$ cat config.mk
export PLATFORM = asap7
export DESIGN_NAME = mmio_uart_tx
export DESIGN_NICKNAME = d
export VERILOG_FILES = /design/src/rtl/mmio_uart_tx.sv
export SDC_FILE = /design/constraint.sdc
export NUM_CORES = 1
export LEC_CHECK = 0
export BUFFER_PORTS_ARGS = -buffer_cell BUFx4_ASAP7_75t_R
export CAP_MARGIN = 15
export CORE_MARGIN = 1
export CORE_UTILIZATION = 59
export CORNER = TC
export CTS_CLUSTER_DIAMETER = 10
export DETAILED_ROUTE_END_ITERATION = 10
export HOLD_SLACK_MARGIN = 3.0
export PLACE_DENSITY = 0.82
export SLEW_MARGIN = 20
export SYNTH_ARGS = -nofsm -noshare
export SYNTH_HDL_FRONTEND = slang
export SYNTH_SLANG_ARGS = --single-unit
$ cat constraint.sdc
# times in ps, capacitances in fF
create_clock -name clk -period 656 [get_ports clk]
set_clock_uncertainty 15 [all_clocks]
set_input_delay 65.6 -clock clk [delete_from_list [all_inputs] [get_ports clk]]
set_output_delay 65.6 -clock clk [all_outputs]
set_load 3 [all_outputs]
$ cat src/rtl/mmio_uart_tx.sv
// mmio_uart_tx: memory-mapped 8N1 UART transmitter on the core data path.
//   Stores to TXDATA queue bytes in a small FIFO. An FSM shifts each byte out
//   LSB first, one bit every BAUDDIV clock cycles.
//   Ports:
//     clk, rst_n   core clock, synchronous active-low reset
//     addr, wdata  core data address and store data
//     mem_we       store strobe
//     sel          combinational window hit
//     rdata        combinational read data (0 when sel=0)
//     tx           serial line, idles high
//     busy         registered, FSM not idle
//     irq          registered, FIFO empty and FSM idle
module mmio_uart_tx #(
    parameter logic [31:0] BASE_ADDR   = 32'h0000_1000,
    parameter int          FIFO_DEPTH  = 8,
    parameter logic [15:0] DEFAULT_DIV = 16'd868
) (
    input  logic        clk,
    input  logic        rst_n,
    input  logic [31:0] addr,
    input  logic [31:0] wdata,
    input  logic        mem_we,
    output logic        sel,
    output logic [31:0] rdata,
    output logic        tx,
    output logic        busy,
    output logic        irq
);
    localparam int PW = $clog2(FIFO_DEPTH);
    localparam int CW = PW + 1;

    typedef enum logic [1:0] {IDLE, START, DATA, STOP} state_e;

    state_e        state_q;
    logic [7:0]    fifo_q [FIFO_DEPTH];
    logic [PW-1:0] wptr_q, rptr_q;
    logic [CW-1:0] cnt_q, cnt_d;
    logic          ovf_q;
    logic [15:0]   baud_q;
    logic [15:0]   div_q, cyc_q;
    logic [2:0]    bit_q;
    logic [7:0]    shift_q;
    logic          tx_q, busy_q, irq_q;

    logic [1:0]    off;
    logic          wr, push_req, push_ok, pop;
    logic          fifo_empty, fifo_full, bit_end, going_idle;
    logic [6:0]    cnt_ext;
    logic [3:0]    cnt_sat;
    logic [7:0]    head;

    logic unused;
    assign unused = ^{addr[1:0], wdata[31:16]};

    assign sel        = (addr[31:4] == BASE_ADDR[31:4]);
    assign off        = addr[3:2];
    assign wr         = sel && mem_we;
    assign push_req   = wr && (off == 2'd0);
    assign fifo_empty = (cnt_q == '0);
    assign fifo_full  = (cnt_q == CW'(FIFO_DEPTH));
    assign head       = fifo_q[rptr_q];

    // Last cycle of the current bit period (start, data or stop bit).
    assign bit_end = (cyc_q == div_q - 16'd1);

    // Pop either from idle or straight out of the stop bit, so consecutive
    // frames have no idle gap between them.
    assign pop = !fifo_empty &&
                 ((state_q == IDLE) || ((state_q == STOP) && bit_end));

    // A full FIFO still accepts a push when the head leaves in the same cycle.
    assign push_ok = push_req && (!fifo_full || pop);

    // FSM will be IDLE after this edge.
    assign going_idle = !pop && ((state_q == IDLE) ||
                                 ((state_q == STOP) && bit_end));

    always_comb begin
        cnt_d = cnt_q;
        if (push_ok && !pop)
            cnt_d = cnt_q + CW'(1);
        else if (!push_ok && pop)
            cnt_d = cnt_q - CW'(1);
    end

    assign cnt_ext = 7'(cnt_q);
    assign cnt_sat = (cnt_ext > 7'd15) ? 4'hF : cnt_ext[3:0];

    always_comb begin
        rdata = '0;
        if (sel) begin
            case (off)
                2'd1:    rdata = {20'd0, cnt_sat, 4'd0, ovf_q, busy_q,
                                  fifo_empty, fifo_full};
                2'd2:    rdata = {16'd0, baud_q};
                default: rdata = '0;
            endcase
        end
    end

    // FIFO storage needs no reset; emptiness is tracked by cnt_q.
    always_ff @(posedge clk) begin
        if (push_ok)
            fifo_q[wptr_q] <= wdata[7:0];
    end

    always_ff @(posedge clk) begin
        if (!rst_n) begin
            wptr_q <= '0;
            rptr_q <= '0;
            cnt_q  <= '0;
            ovf_q  <= 1'b0;
            baud_q <= DEFAULT_DIV;
        end else begin
            if (push_ok)
                wptr_q <= wptr_q + PW'(1);
            if (pop)
                rptr_q <= rptr_q + PW'(1);
            cnt_q <= cnt_d;
            if (push_req && !push_ok)
                ovf_q <= 1'b1;
            else if (wr && (off == 2'd1) && wdata[3])
                ovf_q <= 1'b0;
            if (wr && (off == 2'd2))
                baud_q <= (wdata[15:0] == 16'd0) ? 16'd1 : wdata[15:0];
        end
    end

    always_ff @(posedge clk) begin
        if (!rst_n) begin
            state_q <= IDLE;
            tx_q    <= 1'b1;
            busy_q  <= 1'b0;
            irq_q   <= 1'b1;
            cyc_q   <= '0;
            bit_q   <= '0;
            shift_q <= '0;
            div_q   <= DEFAULT_DIV;
        end else begin
            busy_q <= !going_idle;
            irq_q  <= going_idle && (cnt_d == '0);
            case (state_q)
                IDLE: begin
                    tx_q <= 1'b1;
                    if (pop) begin
                        shift_q <= head;
                        div_q   <= baud_q;
                        cyc_q   <= '0;
                        tx_q    <= 1'b0;
                        state_q <= START;
                    end
                end
                START: begin
                    if (bit_end) begin
                        cyc_q   <= '0;
                        bit_q   <= '0;
                        tx_q    <= shift_q[0];
                        state_q <= DATA;
                    end else begin
                        cyc_q <= cyc_q + 16'd1;
                    end
                end
                DATA: begin
                    if (bit_end) begin
                        cyc_q <= '0;
                        if (bit_q == 3'd7) begin
                            tx_q    <= 1'b1;
                            state_q <= STOP;
                        end else begin
                            bit_q   <= bit_q + 3'd1;
                            shift_q <= shift_q >> 1;
                            tx_q    <= shift_q[1];
                        end
                    end else begin
                        cyc_q <= cyc_q + 16'd1;
                    end
                end
                STOP: begin
                    if (bit_end) begin
                        cyc_q <= '0;
                        if (pop) begin
                            shift_q <= head;
                            div_q   <= baud_q;
                            tx_q    <= 1'b0;
                            state_q <= START;
                        end else begin
                            tx_q    <= 1'b1;
                            state_q <= IDLE;
                        end
                    end else begin
                        cyc_q <= cyc_q + 16'd1;
                    end
                end
                default: begin
                    tx_q    <= 1'b1;
                    state_q <= IDLE;
                end
            endcase
        end
    end

    assign tx   = tx_q;
    assign busy = busy_q;
    assign irq  = irq_q;

endmodule

Word level (Yosys, flattened, before mapping)
Memories as Yosys holds them, arrays and structs flattened. A register that Yosys moved wholly into a read port is not among the register bits.
Index checks and enable logic that the tools add are counted.
{"block": "totals", "register_bits": 75, "ram_bits": 64, "in_bits": 67, "out_inout_bits": 36, "word_cells": 112, "memories": 1}
{"block": "classes", "add_sub_neg": 7, "order_cmp": 1, "eq_ne": 15, "n_mux": 40, "n_reduce_logical": 35}
{"memory": "fifo_q", "words": 8, "word_bits": 8, "read_ports": 1, "rd_clocked_by_memory_dff": 1, "write_ports": 1, "line": "35", "text": "logic [7:0] fifo_q [FIFO_DEPTH];"}
{"op": "$mux 16", "count": 6}
{"op": "$pmux 16 s2", "count": 3}
{"op": "$mux 8", "count": 4}
{"op": "$eq 28x9->1 const B", "count": 1}
{"op": "$pmux 8 s3", "count": 1}
{"op": "$add 16x1->16 const B", "count": 1}
{"op": "$eq 16x16->1", "count": 1}
{"op": "$logic_not 16->1", "count": 1}
{"op": "$sub 16x1->16 const B", "count": 1}
{"op": "$mux 3", "count": 5}
{"op": "$logic_and 1x1->1", "count": 13}
{"op": "$mux 4", "count": 3}
{"op": "$ne 2x2->1 const B", "count": 6}
{"op": "$mux 1", "count": 10}
{"op": "$mux 2", "count": 5}
{"op": "$add 3x1->3 const B", "count": 3}
{"op": "$logic_not 4->1", "count": 2}
{"op": "$pmux 2 s4", "count": 1}
{"op": "$reduce_and 4->1", "count": 2}
{"op": "$eq 2x2->1 const B", "count": 3}
{"op": "$pmux 3 s2", "count": 1}
{"op": "$reduce_bool 2->1", "count": 3}
{"op": "$logic_not 1->1", "count": 5}
{"op": "$reduce_and 5->1", "count": 1}
{"op": "13 further kinds", "count": 16}

Longest topological paths before layout
Gate-level depths: netlist of the first run.
{"block": "logic_depth", "depth_word": 13, "mapped_depth": 12, "depth_no_buf": 9}

Worst setup path before layout of the first run
OpenSTA, ideal clock, no wires.
{"block": "synth_timing", "path_kind": "register to register", "from": "reg div_q[2]", "to": "mem fifo_q[7][6]", "setup_ps": 17.9, "arrival_ps": 456.0, "t_required_ps": 623.1, "path_slack_ps": 167.1, "path_stages_with_launch": 13, "n_path_buf": 3, "synth_period_minus_slack_ps": 488.9, "path_cell_list": "DFFHQNx1 > AND3x1 > BUFx2 > AND5x1 > XNOR2x2 > OR5x1 > OR4x2 > OA21x2 > OR4x1 > BUFx3 > BUFx3 > NAND2x1 > OA21x2"}
{"block": "synth_via", "elab_chain_len": 9}
{"item": "from (decl)", "line": "40", "text": "logic [15:0] div_q, cyc_q;"}
{"item": "from (signal assigned)", "line": "147", "text": "div_q <= baud_q;"}
{"item": "from (signal assigned)", "line": "183", "text": "div_q <= baud_q;"}
{"item": "$sub 16x1->16", "line": "64", "text": "assign bit_end = (cyc_q == div_q - 16'd1);"}
{"item": "$eq 16x16->1", "line": "64"}
{"item": "$logic_and 1x1->1", "line": "69", "text": "((state_q == IDLE) || ((state_q == STOP) && bit_end));"}
{"item": "$logic_or 1x1->1", "line": "69"}
{"item": "$logic_and 1x1->1", "line": "68", "text": "assign pop = !fifo_empty &&"}
{"item": "$logic_or 1x1->1", "line": "72", "text": "assign push_ok = push_req && (!fifo_full || pop);"}
{"item": "$logic_and 1x1->1", "line": "72"}
{"item": "$mux 1", "line": "103", "text": "if (push_ok)"}
{"item": "$mux 1 (implied by the code)", "line": "104", "text": "fifo_q[wptr_q] <= wdata[7:0];"}
{"item": "to (decl)", "line": "35"}
No other way between the ends.

Worst setup path after layout of the first run
{"block": "layout_timing", "from": "reg div_q[3]", "to": "reg div_q[13]"}
{"block": "layout_via", "elab_chain_len": 8, "word_cells_on_any_way": 10, "classes_between": "1 x add/sub; 2 x eq/ne; 3 x mux; 4 x reduce/logical"}
{"item": "$sub 16x1->16 (*)", "line": "64"}
{"item": "$eq 16x16->1 (*)", "line": "64"}
{"item": "$logic_and 1x1->1", "line": "69"}
{"item": "$logic_or 1x1->1", "line": "69"}
{"item": "$logic_and 1x1->1", "line": "68"}
{"item": "$mux 16 (2 in series)"}
{"item": "$pmux 16 s2"}
Every way passes the cells marked *; elsewhere a longest branch is shown, timed or not. The select of a mux whose other input is x is not followed.
A chain may end at the register's enable or synchronous reset.

==> impl_metrics.toml, run 1 <==
[clock_tree]
postCtsSetupBuffers = 0
clock_latency_ps = 87
htree_levels = 4
clkSlewWorstSetupHoldPaths_ps = 16
cts_tree = "built"
numCtsBuffers = 17
cts_buffer_depth = 2
cts_sinks = 142
root_buffer = "BUFx4"

[placement]
gp_congestion = 0.574
portBuffers = 68
dp_hpwl_microns = 1520

[sta]
fin_crit_ps = 565
tightest_slew_ps = 195
fin_crit_sh = 0.861
drv_slew = 0
maxSlewHeadroom = 0.391
rsz0062_at_grt = "no"
fmax_mhz = 1770
setup_viol_count_final = 0
hold_viol_final = 0
setup_tns_ps = 0

[power_and_ir_drop]
p_leak_nw = 122
p_per_area_nw_per_um2 = 6860
pwr-share-seq = 0.400
power_frac_comb = 0.298
p_switching_uw = 291
clkPwrFrac = 0.302
irDropWorstVdd_uv = 2770
sw_frac_of_total = 0.343
power.internal_uw = 559

[worst_setup_path]
slowest_stage = "OR3x1"
path_max_fanout = 20
critPathKind = "reg2reg"
start_kind = "register"
max_stage_delay_ps = 99
critical_path_required_ps = 710
reg2reg_from = "div_q[3]$_SDFFE_PN0P_"
ff2ff_path_depth = 9
r2r_setup_slack_ps = 91
cp.arrival_ps = 619
worst_r2r_endpoint = "div_q[13]$_SDFFE_PN0P_"
crit_path_start = "div_q[3]$_SDFFE_PN0P_"
cp-end-kind = "register"
crit_chain = "AND3x1 -> AND5x1 -> AO32x1 -> OR5x1 -> OR4x2 -> OA21x2 -> OR3x1 -> NAND2x1 -> OA211x2"

[yosys]
synth_common_cells = "DFFHQNx1 (142), NAND2x1 (136), INVx1 (86), AO21x1 (68), OA211x2 (68)"
yosysTopAreaCell = "DFFHQNx1"
syn_inst = 912
synth_top_area_frac = 0.370
ys_seq_elements = 142
synth_most_common_cell = "DFFHQNx1"
seq_area_frac_synth = 0.370
synthArstFlopShare = 0
ys.warnings.count = 1
syn_area_sq_um = 112
ys_types = 38
netlist_top_cells_area = "DFFHQNx1 (37%), NAND2x1 (11%), OA211x2 (7.1%), AO21x1 (5.3%), OA21x2 (4.5%)"
synth_area_per_cell_sq_um = 0.123
ys.flop_type = "DFFHQNx1"

[routing]
wl_microns = 2140
drc = 0
drtIter0Drc = 194
vias = 7850
detail-route-antenna-nets = 0
dr.pass1.iters = 4
post_drt_via_cell_ratio = 7.37
wire_per_inst_microns = 2.00

[worst_hold_path]
hp-start = "wdata[14]"
hold_path_class = "in2reg"
whs_path_depth = 2
holdPathEnd = "baud_q[14]$_SDFFE_PN0P_"

[layout]
fin_nets = 1019
fillerInstances = 939
area_delta_synth_final_pct = 10.6
layout-drive-gt1-share = 0.327
multi_input_area_sq_um = 60.6
final_core_util = 0.669
regArea_sq_um = 41.4
num_antenna_cells = 0

[floorplanning]
die_x_microns = 15.8
ios = 103
fp-row-count = 50
die_y_microns = 15.8
fp.dieArea_sq_um = 249
coreArea_sq_um = 185
start_util = 0.605

[grt]
grt_max_degree = 54
grt-ovfl-total = 0
grt_pass1_vias = 7241
grt_pass1_wl_microns = 3360
grtUsageTotal = 0.105

[outcome]
status = "finished clean"

[job]
max_cap_violations = 0
==> per-stage QoR <==
step | hold WS, ps | cell area [sq um] | worst slack (ps) | std cells | total power, mW
2_1_floorplan | 37.2 | 113 | 167 | 927 | 0.581
3_3_place_gp | 38.3 | 117 | 98.4 | 1021 | 0.597
3_5_place_dp | 38.8 | 117 | 96.3 | 1021 | 0.599
4_1_cts | 3.25 | 123 | 93.8 | 1056 | 0.850
5_1_grt | 3.55 | 124 | 71.3 | 1065 | 0.873
6_report | 6.96 | 124 | 91.1 | 1065 | 0.850
==> layer usage <==
layer / share of wire / vias to the layer above / global-route usage / routed length, microns
M7: 0 / - / 0 / 0
M6: 0 / 0 / 0 / 0
M3: 0.49 / 469 / 0.215 / 1050
M1: - / 3154 / - / -
M4: 0.11 / 64 / 0.0320 / 226
M2: 0.37 / 4163 / 0.238 / 796
M5: 0.028 / 0 / 0.0241 / 59
==> layout make-up <==
cell class,instances,share of cell area
flip-flops and latches,142,0.334
tie cells,16,0.00565
clock buffers,19,0.0313
inverters,86,0.0304
clock inverters,13,0.0202
well taps,100,0.0235
repair buffers,83,0.0652
multi-input cells,606,0.489
==> sequential cells by signal, indices dropped and copies added, names as in the netlist, 2 cells and up, named ones only <==
signal   count
cnt_q        4
shift_q      8
cyc_q       16
bit_q        3
wptr_q       3
fifo_q      64
state_q      2
baud_q      16
rptr_q       3
div_q       16
==> cell families (layout without fill, tap and decap cells) <==
| kind of cell | after synthesis | count (layout) | share of synthesized area |
|---|---|---|---|
| AOI/OAI and AO/OA | 220 | 220 | 0.210 |
| buffers and inverters | 163 | 201 | 0.0889 |
| xor gates and xnor gates | 23 | 23 | 0.0331 |
| DFF | 142 | 142 | 0.370 |
| other | 1 | 16 | 0.000390 |
| and+or+nand+nor | 363 | 363 | 0.298 |
==> worst max-delay path, delay by kind of cell (launching register included) <==
| kind | cells | cell delay (ps) |
|---|---|---|
| AOI/OAI and AO/OA | 3 | 110 |
| and+or+nand+nor | 6 | 342 |
| DFF | 1 | 70 |
==> power by group through the flow <==
stage / Combinational, mW / Clock (mW) / Sequential [mW]
floorplan: 0.250 / 0 / 0.331
detailed placement: 0.250 / 0 / 0.349
CTS: 0.252 / 0.258 / 0.340
global route: 0.265 / 0.266 / 0.342
finish: 0.253 / 0.257 / 0.340
global placement: 0.248 / 0 / 0.349
==> how the worst max path moves through the flow <==
| stage | depth (start not counted) | slack [ps] | to |
|---|---|---|---|
| 3_3_place_gp | 9 | 98 | div_q[12]$_SDFFE_PN0P_ |
| 5_1_grt | 9 | 71 | div_q[12]$_SDFFE_PN0P_ |
| 2_1_floorplan | 12 | 167 | fifo_q[7][6]$_DFFE_PP_ |
| 6_report | 9 | 91 | div_q[13]$_SDFFE_PN0P_ |
| 4_1_cts | 9 | 94 | div_q[7]$_SDFFE_PN0P_ |
| 3_5_place_dp | 9 | 96 | div_q[13]$_SDFFE_PN0P_ |
==> placed cells by master, fill, tap and decap left out, types with 2 or more instances in the layout <==
master	count
OA211x2	68
AO221x1	2
OR2x2	18
AND5x1	2
OR5x1	9
INVx5	4
BUFx2	13
TIELOx1	16
AOI21x1	4
AO21x1	68
CKINVDCx5p33	2
AND3x1	36
XOR2x2	6
BUFx4	69
AND4x1	19
OA21x2	49
DFFHQNx1	141
NOR2x1	40
AND2x2	37
OAI22x1	8
NAND2x1	136
AO32x1	4
BUFx10	16
INVx3	2
NOR3x1	2
AOI211x1	2
XNOR2x2	16
OR3x1	39
OR4x1	18
BUFx3	3
NAND3x1	4
CKINVDCx6p67	3
INVx1	86
OAI21x1	11
==> repair_timing <==
| action | in CTS | in global routing |
|---|---|---|
| hold endpoints to repair | 10 | 16 |
| hold buffers | 3 | 9 |
| resized for setup | 0 | 0 |
No activity file was read; power rests on OpenSTA's default activity.
==> inputs of run 2 (changes only) <==
--- a/config.mk
+++ b/config.mk
@@ -16,2 +16,3 @@
 export PLACE_DENSITY = 0.82
+export SKIP_CTS_REPAIR_TIMING = 1
 export SLEW_MARGIN = 20
==> constraint.sdc (replaced) <==
# times in ps, capacitances in fF
create_clock -name clk -period 656 [get_ports clk]
set_clock_uncertainty 15 [all_clocks]
set_input_delay 32.8 -clock clk [delete_from_list [all_inputs] [get_ports clk]]
set_output_delay 32.8 -clock clk [all_outputs]
set_load 3 [all_outputs]
==> run 2 against run 1 <==
  * Critical endpoint is now div_q[12]$_SDFFE_PN0P_
  * Global-route usage barely moved
  * Largest cell class unchanged
  * Die area is the same
  * Hold slack worse by 1.0 ps
  * Sequential share of layout area fell by 0.62 points
  * Sequential power hardly changed
==> impl_metrics.toml, run 2 (synthesis results as in run 1) <==
[floorplanning]
fp-row-count = 50
fp.dieArea_sq_um = 249
die_y_microns = 15.8
ios = 103
coreArea_sq_um = 185
start_util = 0.605
die_x_microns = 15.8

[clock_tree]
cts_tree = "built"
cts_sinks = 142
numCtsBuffers = 17
clkSlewWorstSetupHoldPaths_ps = 17
cts_buffer_depth = 2
clock_latency_ps = 86
root_buffer = "BUFx4"
htree_levels = 4

[worst_setup_path]
crit_buf_inv = 0
ff2ff_path_depth = 9
r2r_setup_slack_ps = 92
slowest_stage = "OR3x1"
reg2reg_from = "div_q[5]$_SDFFE_PN1P_"
max_stage_delay_ps = 100
critical_path_required_ps = 710
cpLargestDelayFamily = "simple AND/OR/NAND/NOR gates"
path_max_fanout = 20
crit_chain = "AND3x1 -> AND5x1 -> AO32x1 -> OR5x1 -> OR4x2 -> OA21x2 -> OR3x1 -> NAND2x1 -> OA211x2"
worst_r2r_endpoint = "div_q[12]$_SDFFE_PN0P_"
cp-end-kind = "register"
critPathKind = "reg2reg"
start_kind = "register"
cp.arrival_ps = 618

[power_and_ir_drop]
p_per_area_nw_per_um2 = 7000
sw_frac_of_total = 0.330
power_frac_comb = 0.293
p_switching_uw = 292
irDropWorstVdd_uv = 3080
p_leak_nw = 125
power.internal_uw = 592
clkPwrFrac = 0.324
pwr-share-seq = 0.383

[placement]
portBuffers = 68
dp_hpwl_microns = 1500
gp_congestion = 0.585

[routing]
dr_wl_m3_microns = 1060
wl_microns = 2170
drtIter0Drc = 231
vias = 7981
dr_wl_m4_microns = 215
wl_m2_microns = 831
dr.pass1.iters = 4
post_drt_via_cell_ratio = 7.32
wire_per_inst_microns = 1.99
detail-route-antenna-nets = 0
drc = 0

[grt]
grt_max_degree = 54
grt_pass1_vias = 7165
grtUsageTotal = 0.104
grt_pass1_wl_microns = 3360
grt-ovfl-total = 0

[worst_hold_path]
holdPathEnd = "baud_q[2]$_SDFFE_PN1P_"
hold_path_class = "in2reg"
hp-start = "wdata[2]"
whs_path_depth = 4

[layout]
area_delta_synth_final_pct = 12.7
final_core_util = 0.682
regMostFlops = "fifo_q"
multi_input_area_sq_um = 60.6
regArea_sq_um = 41.4
largest_reg_flops = 64
fin_nets = 1044
fillerInstances = 951
final_cell_mix = "DFFHQNx1 (141), NAND2x1 (136), INVx1 (86), BUFx4 (69)"
num_antenna_cells = 0
layout_commonest_cell = "DFFHQNx1"
layout-drive-gt1-share = 0.344

[sta]
hold_viol_final = 0
setup_tns_ps = 0
fmax_mhz = 1770
rsz0062_at_grt = "no"
drv_slew = 0
fin_crit_ps = 564
setup_viol_count_final = 0
tightest_slew_ps = 198
maxSlewHeadroom = 0.380
fin_crit_sh = 0.860

[outcome]
status = "finished clean"

[job]
max_cap_violations = 0
## run 2: cell types whose count changed in the layout (fill, tap and decap cells not counted), moves of 2 or more
cell          previous run  this run
BUFx2                   13        36
INVx6                    1         4
BUFx24                   1         3
CKINVDCx6p67             3         1
INVx5                    4         1
## run 2: worst register-to-register path, stage delays in order, from the launching register on
cell and delay (ps):
DFFHQNx1 66, AND3x1 58, AND5x1 53, AO32x1 35
OR5x1 47, OR4x2 59, OA21x2 46, OR3x1 101
NAND2x1 38, OA211x2 32
## run 2: layer usage
layer | up-vias | track usage | part of all wire
M7 | - | 0 | 0
M6 | 0 | 0 | 0.0018
M5 | 2 | 0.0238 | 0.028
M4 | 68 | 0.0315 | 0.099
M3 | 458 | 0.211 | 0.49
M2 | 4249 | 0.241 | 0.38
M1 | 3204 | - | -
## run 2: layout make-up
| class | count | area share |
|---|---|---|
| Tap cell | 100 | 0.0231 |
| Inverter | 86 | 0.0298 |
| Clock buffer | 21 | 0.0380 |
| Tie cell | 16 | 0.00554 |
| Timing Repair Buffer | 108 | 0.0785 |
| Clock inverter | 11 | 0.0166 |
| Sequential cell | 142 | 0.328 |
| Multi-Input combinational cell | 606 | 0.480 |
## run 2: worst max path at each step
stage                                   endpoint  slack, ps                  start  cells past startpoint
after floorplan           fifo_q[7][6]$_DFFE_PP_        167  div_q[2]$_SDFFE_PN1P_                     12
after global placement    div_q[13]$_SDFFE_PN0P_        103  div_q[3]$_SDFFE_PN0P_                      9
after detailed placement   div_q[7]$_SDFFE_PN0P_        101  div_q[5]$_SDFFE_PN1P_                      9
after CTS                  div_q[4]$_SDFFE_PN0P_         99  div_q[3]$_SDFFE_PN0P_                     10
after global routing      div_q[12]$_SDFFE_PN0P_         83  div_q[3]$_SDFFE_PN0P_                      9
final                     div_q[12]$_SDFFE_PN0P_         92  div_q[5]$_SDFFE_PN1P_                      9
## run 2: power groups by stage
stage	Clock, mW	Combinational (mW)	Sequential, mW
detailed placement	0	0.253	0.347
floorplan	0	0.250	0.331
finish	0.286	0.259	0.339
global placement	0	0.251	0.347
global route	0.296	0.270	0.340
CTS	0.287	0.253	0.339
## run 2: metrics by stage
step	power, mW	area (sq um)	instances	hold WS, ps	setup slack (ps)
2_1_floorplan	0.581	113	927	26.0	167
3_3_place_gp	0.599	117	1022	38.3	103
3_5_place_dp	0.600	117	1022	38.7	101
4_1_cts	0.879	124	1054	-33.3	99.1
5_1_grt	0.906	126	1090	3.15	82.7
6_report	0.884	126	1090	5.94	91.8
==> inputs of run 3 (changes only) <==
Clock period 656 ps to 540 ps, I/O delays scaled along.
==> run 3 against run 2 <==
  * Maximum frequency up 12%
  * Register-to-register slack worse by 54 ps
  * Flip-flop and latch count unchanged
  * Critical path type unchanged
  * Highest routed layer is now M5
  * Critical endpoint is now div_q[15]$_SDFFE_PN0P_
  * Hold slack worse by 0.36 ps
  * Non-clock buffer count up 27
  * Sequential power up 20%
==> impl_metrics.toml, run 3 (synthesis results as in run 1) <==
[outcome]
status = "finished clean"

[layout]
regMostFlops = "fifo_q"
fin_nets = 1071
final_core_util = 0.690
largest_reg_flops = 64
num_antenna_cells = 0
layout-drive-gt1-share = 0.362
layout_commonest_cell = "DFFHQNx1"
final_cell_mix = "DFFHQNx1 (141), NAND2x1 (136), INVx1 (86), BUFx4 (69)"
area_delta_synth_final_pct = 14.1

[grt]
grt_pass1_vias = 7323
grt-ovfl-total = 0
grt_pass1_wl_microns = 3420
grtUsageTotal = 0.106
grt_max_degree = 54

[sta]
fmax_mhz = 1990
setup_viol_count_final = 0
fin_crit_sh = 0.931
rsz0062_at_grt = "no"
fin_crit_ps = 503
hold_viol_final = 0
drv_slew = 0
maxSlewHeadroom = 0.618
tightest_slew_ps = 122
setup_tns_ps = 0

[routing]
drtIter0Drc = 276
detail-route-antenna-nets = 0
wire_per_inst_microns = 2.02
post_drt_via_cell_ratio = 7.30
wl_microns = 2260
dr.pass1.iters = 4
drc = 0
vias = 8153

[worst_setup_path]
critical_path_required_ps = 595
cp-end-kind = "register"
critPathKind = "reg2reg"
path_max_fanout = 19
worst_r2r_endpoint = "div_q[15]$_SDFFE_PN0P_"
cp.arrival_ps = 558
slowest_stage = "DFFHQNx1"
ff2ff_path_depth = 10
r2r_setup_slack_ps = 37
crit_chain = "AND5x2 -> AND5x1 -> AO32x1 -> OR5x1 -> OR4x2 -> OA21x2 -> OR3x1 -> BUFx3 -> NAND2x1 -> OA211x2"
start_kind = "register"
max_stage_delay_ps = 67
reg2reg_from = "div_q[2]$_SDFFE_PN1P_"

[floorplanning]
fp.dieArea_sq_um = 249
ios = 103
die_y_microns = 15.8
coreArea_sq_um = 185
die_x_microns = 15.8
fp-row-count = 50
start_util = 0.605

[worst_hold_path]
whs_path_depth = 3
hp-start = "rst_n"
hold_path_class = "in2reg"
holdPathEnd = "cyc_q[14]$_SDFFE_PN0P_"

[power_and_ir_drop]
irDropWorstVdd_uv = 3500
p_per_area_nw_per_um2 = 8310
p_leak_nw = 129

[clock_tree]
clock_latency_ps = 85
cts_buffer_depth = 2
htree_levels = 4
clkSlewWorstSetupHoldPaths_ps = 16
root_buffer = "BUFx4"
numCtsBuffers = 17
cts_tree = "built"
cts_sinks = 142

[placement]
gp_congestion = 0.597
dp_hpwl_microns = 1540
portBuffers = 68

[job]
max_cap_violations = 0
[run 3: layout make-up]
class | count | area [sq um]
timing repair buffer | 135 | 12.1
multi-input combinational | 606 | 60.6
inverter | 86 | 3.76
tap | 100 | 2.92
tie | 16 | 0.700
clock inverter | 9 | 1.65
fill | 926 | 57.3
sequential | 142 | 41.4
clock buffer | 23 | 4.65
[run 3: worst max path at each step]
| stage | start | to | slack (ps) | cells past startpoint |
|---|---|---|---|---|
| 2_1_floorplan | div_q[2]$_SDFFE_PN1P_ | fifo_q[7][6]$_DFFE_PP_ | 51 | 12 |
| 3_3_place_gp | div_q[2]$_SDFFE_PN1P_ | div_q[12]$_SDFFE_PN0P_ | 47 | 10 |
| 3_5_place_dp | div_q[2]$_SDFFE_PN1P_ | div_q[12]$_SDFFE_PN0P_ | 43 | 10 |
| 4_1_cts | div_q[2]$_SDFFE_PN1P_ | div_q[3]$_SDFFE_PN0P_ | 44 | 10 |
| 5_1_grt | div_q[2]$_SDFFE_PN1P_ | div_q[12]$_SDFFE_PN0P_ | 26 | 10 |
| 6_report | div_q[2]$_SDFFE_PN1P_ | div_q[15]$_SDFFE_PN0P_ | 37 | 10 |
[run 3: metal layers]
metal / global-route usage / wire length [microns] / vias up
M5: 0.0301 / 72 / 0
M2: 0.233 / 814 / 4376
M7: 0 / 0 / -
M6: 0 / 0 / 0
M4: 0.0297 / 241 / 70
M3: 0.223 / 1130 / 449
M1: - / - / 3258
[run 3: worst max-delay path: cells and delay by family, from the launching register on]
| family | cells | cell delay (ps) |
|---|---|---|
| AOI/OAI and AO/OA | 3 | 108 |
| DFF | 1 | 67 |
| and+or+nand+nor | 6 | 248 |
| buffers and inverters | 1 | 39 |
[run 3: metrics by stage]
step / setup WS [ps] / instance area [sq um] / total power [mW] / hold WS (ps) / cells
after floorplan: 51.1 / 113 / 0.706 / 20.2 / 927
after global placement: 47.2 / 118 / 0.731 / 38.3 / 1037
after detailed placement: 43.3 / 118 / 0.734 / 38.8 / 1037
after CTS: 43.6 / 124 / 1.06 / -40.5 / 1069
after global routing: 25.7 / 128 / 1.09 / 3.27 / 1117
final: 37.3 / 128 / 1.06 / 5.58 / 1117
[run 3: power breakdown]
| part | leakage (nW) | internal [mW] | switching [mW] |
|---|---|---|---|
| sequential | 30.8 | 0.368 | 0.0399 |
| clock | 8.25 | 0.189 | 0.141 |
| combinational | 89.6 | 0.152 | 0.172 |
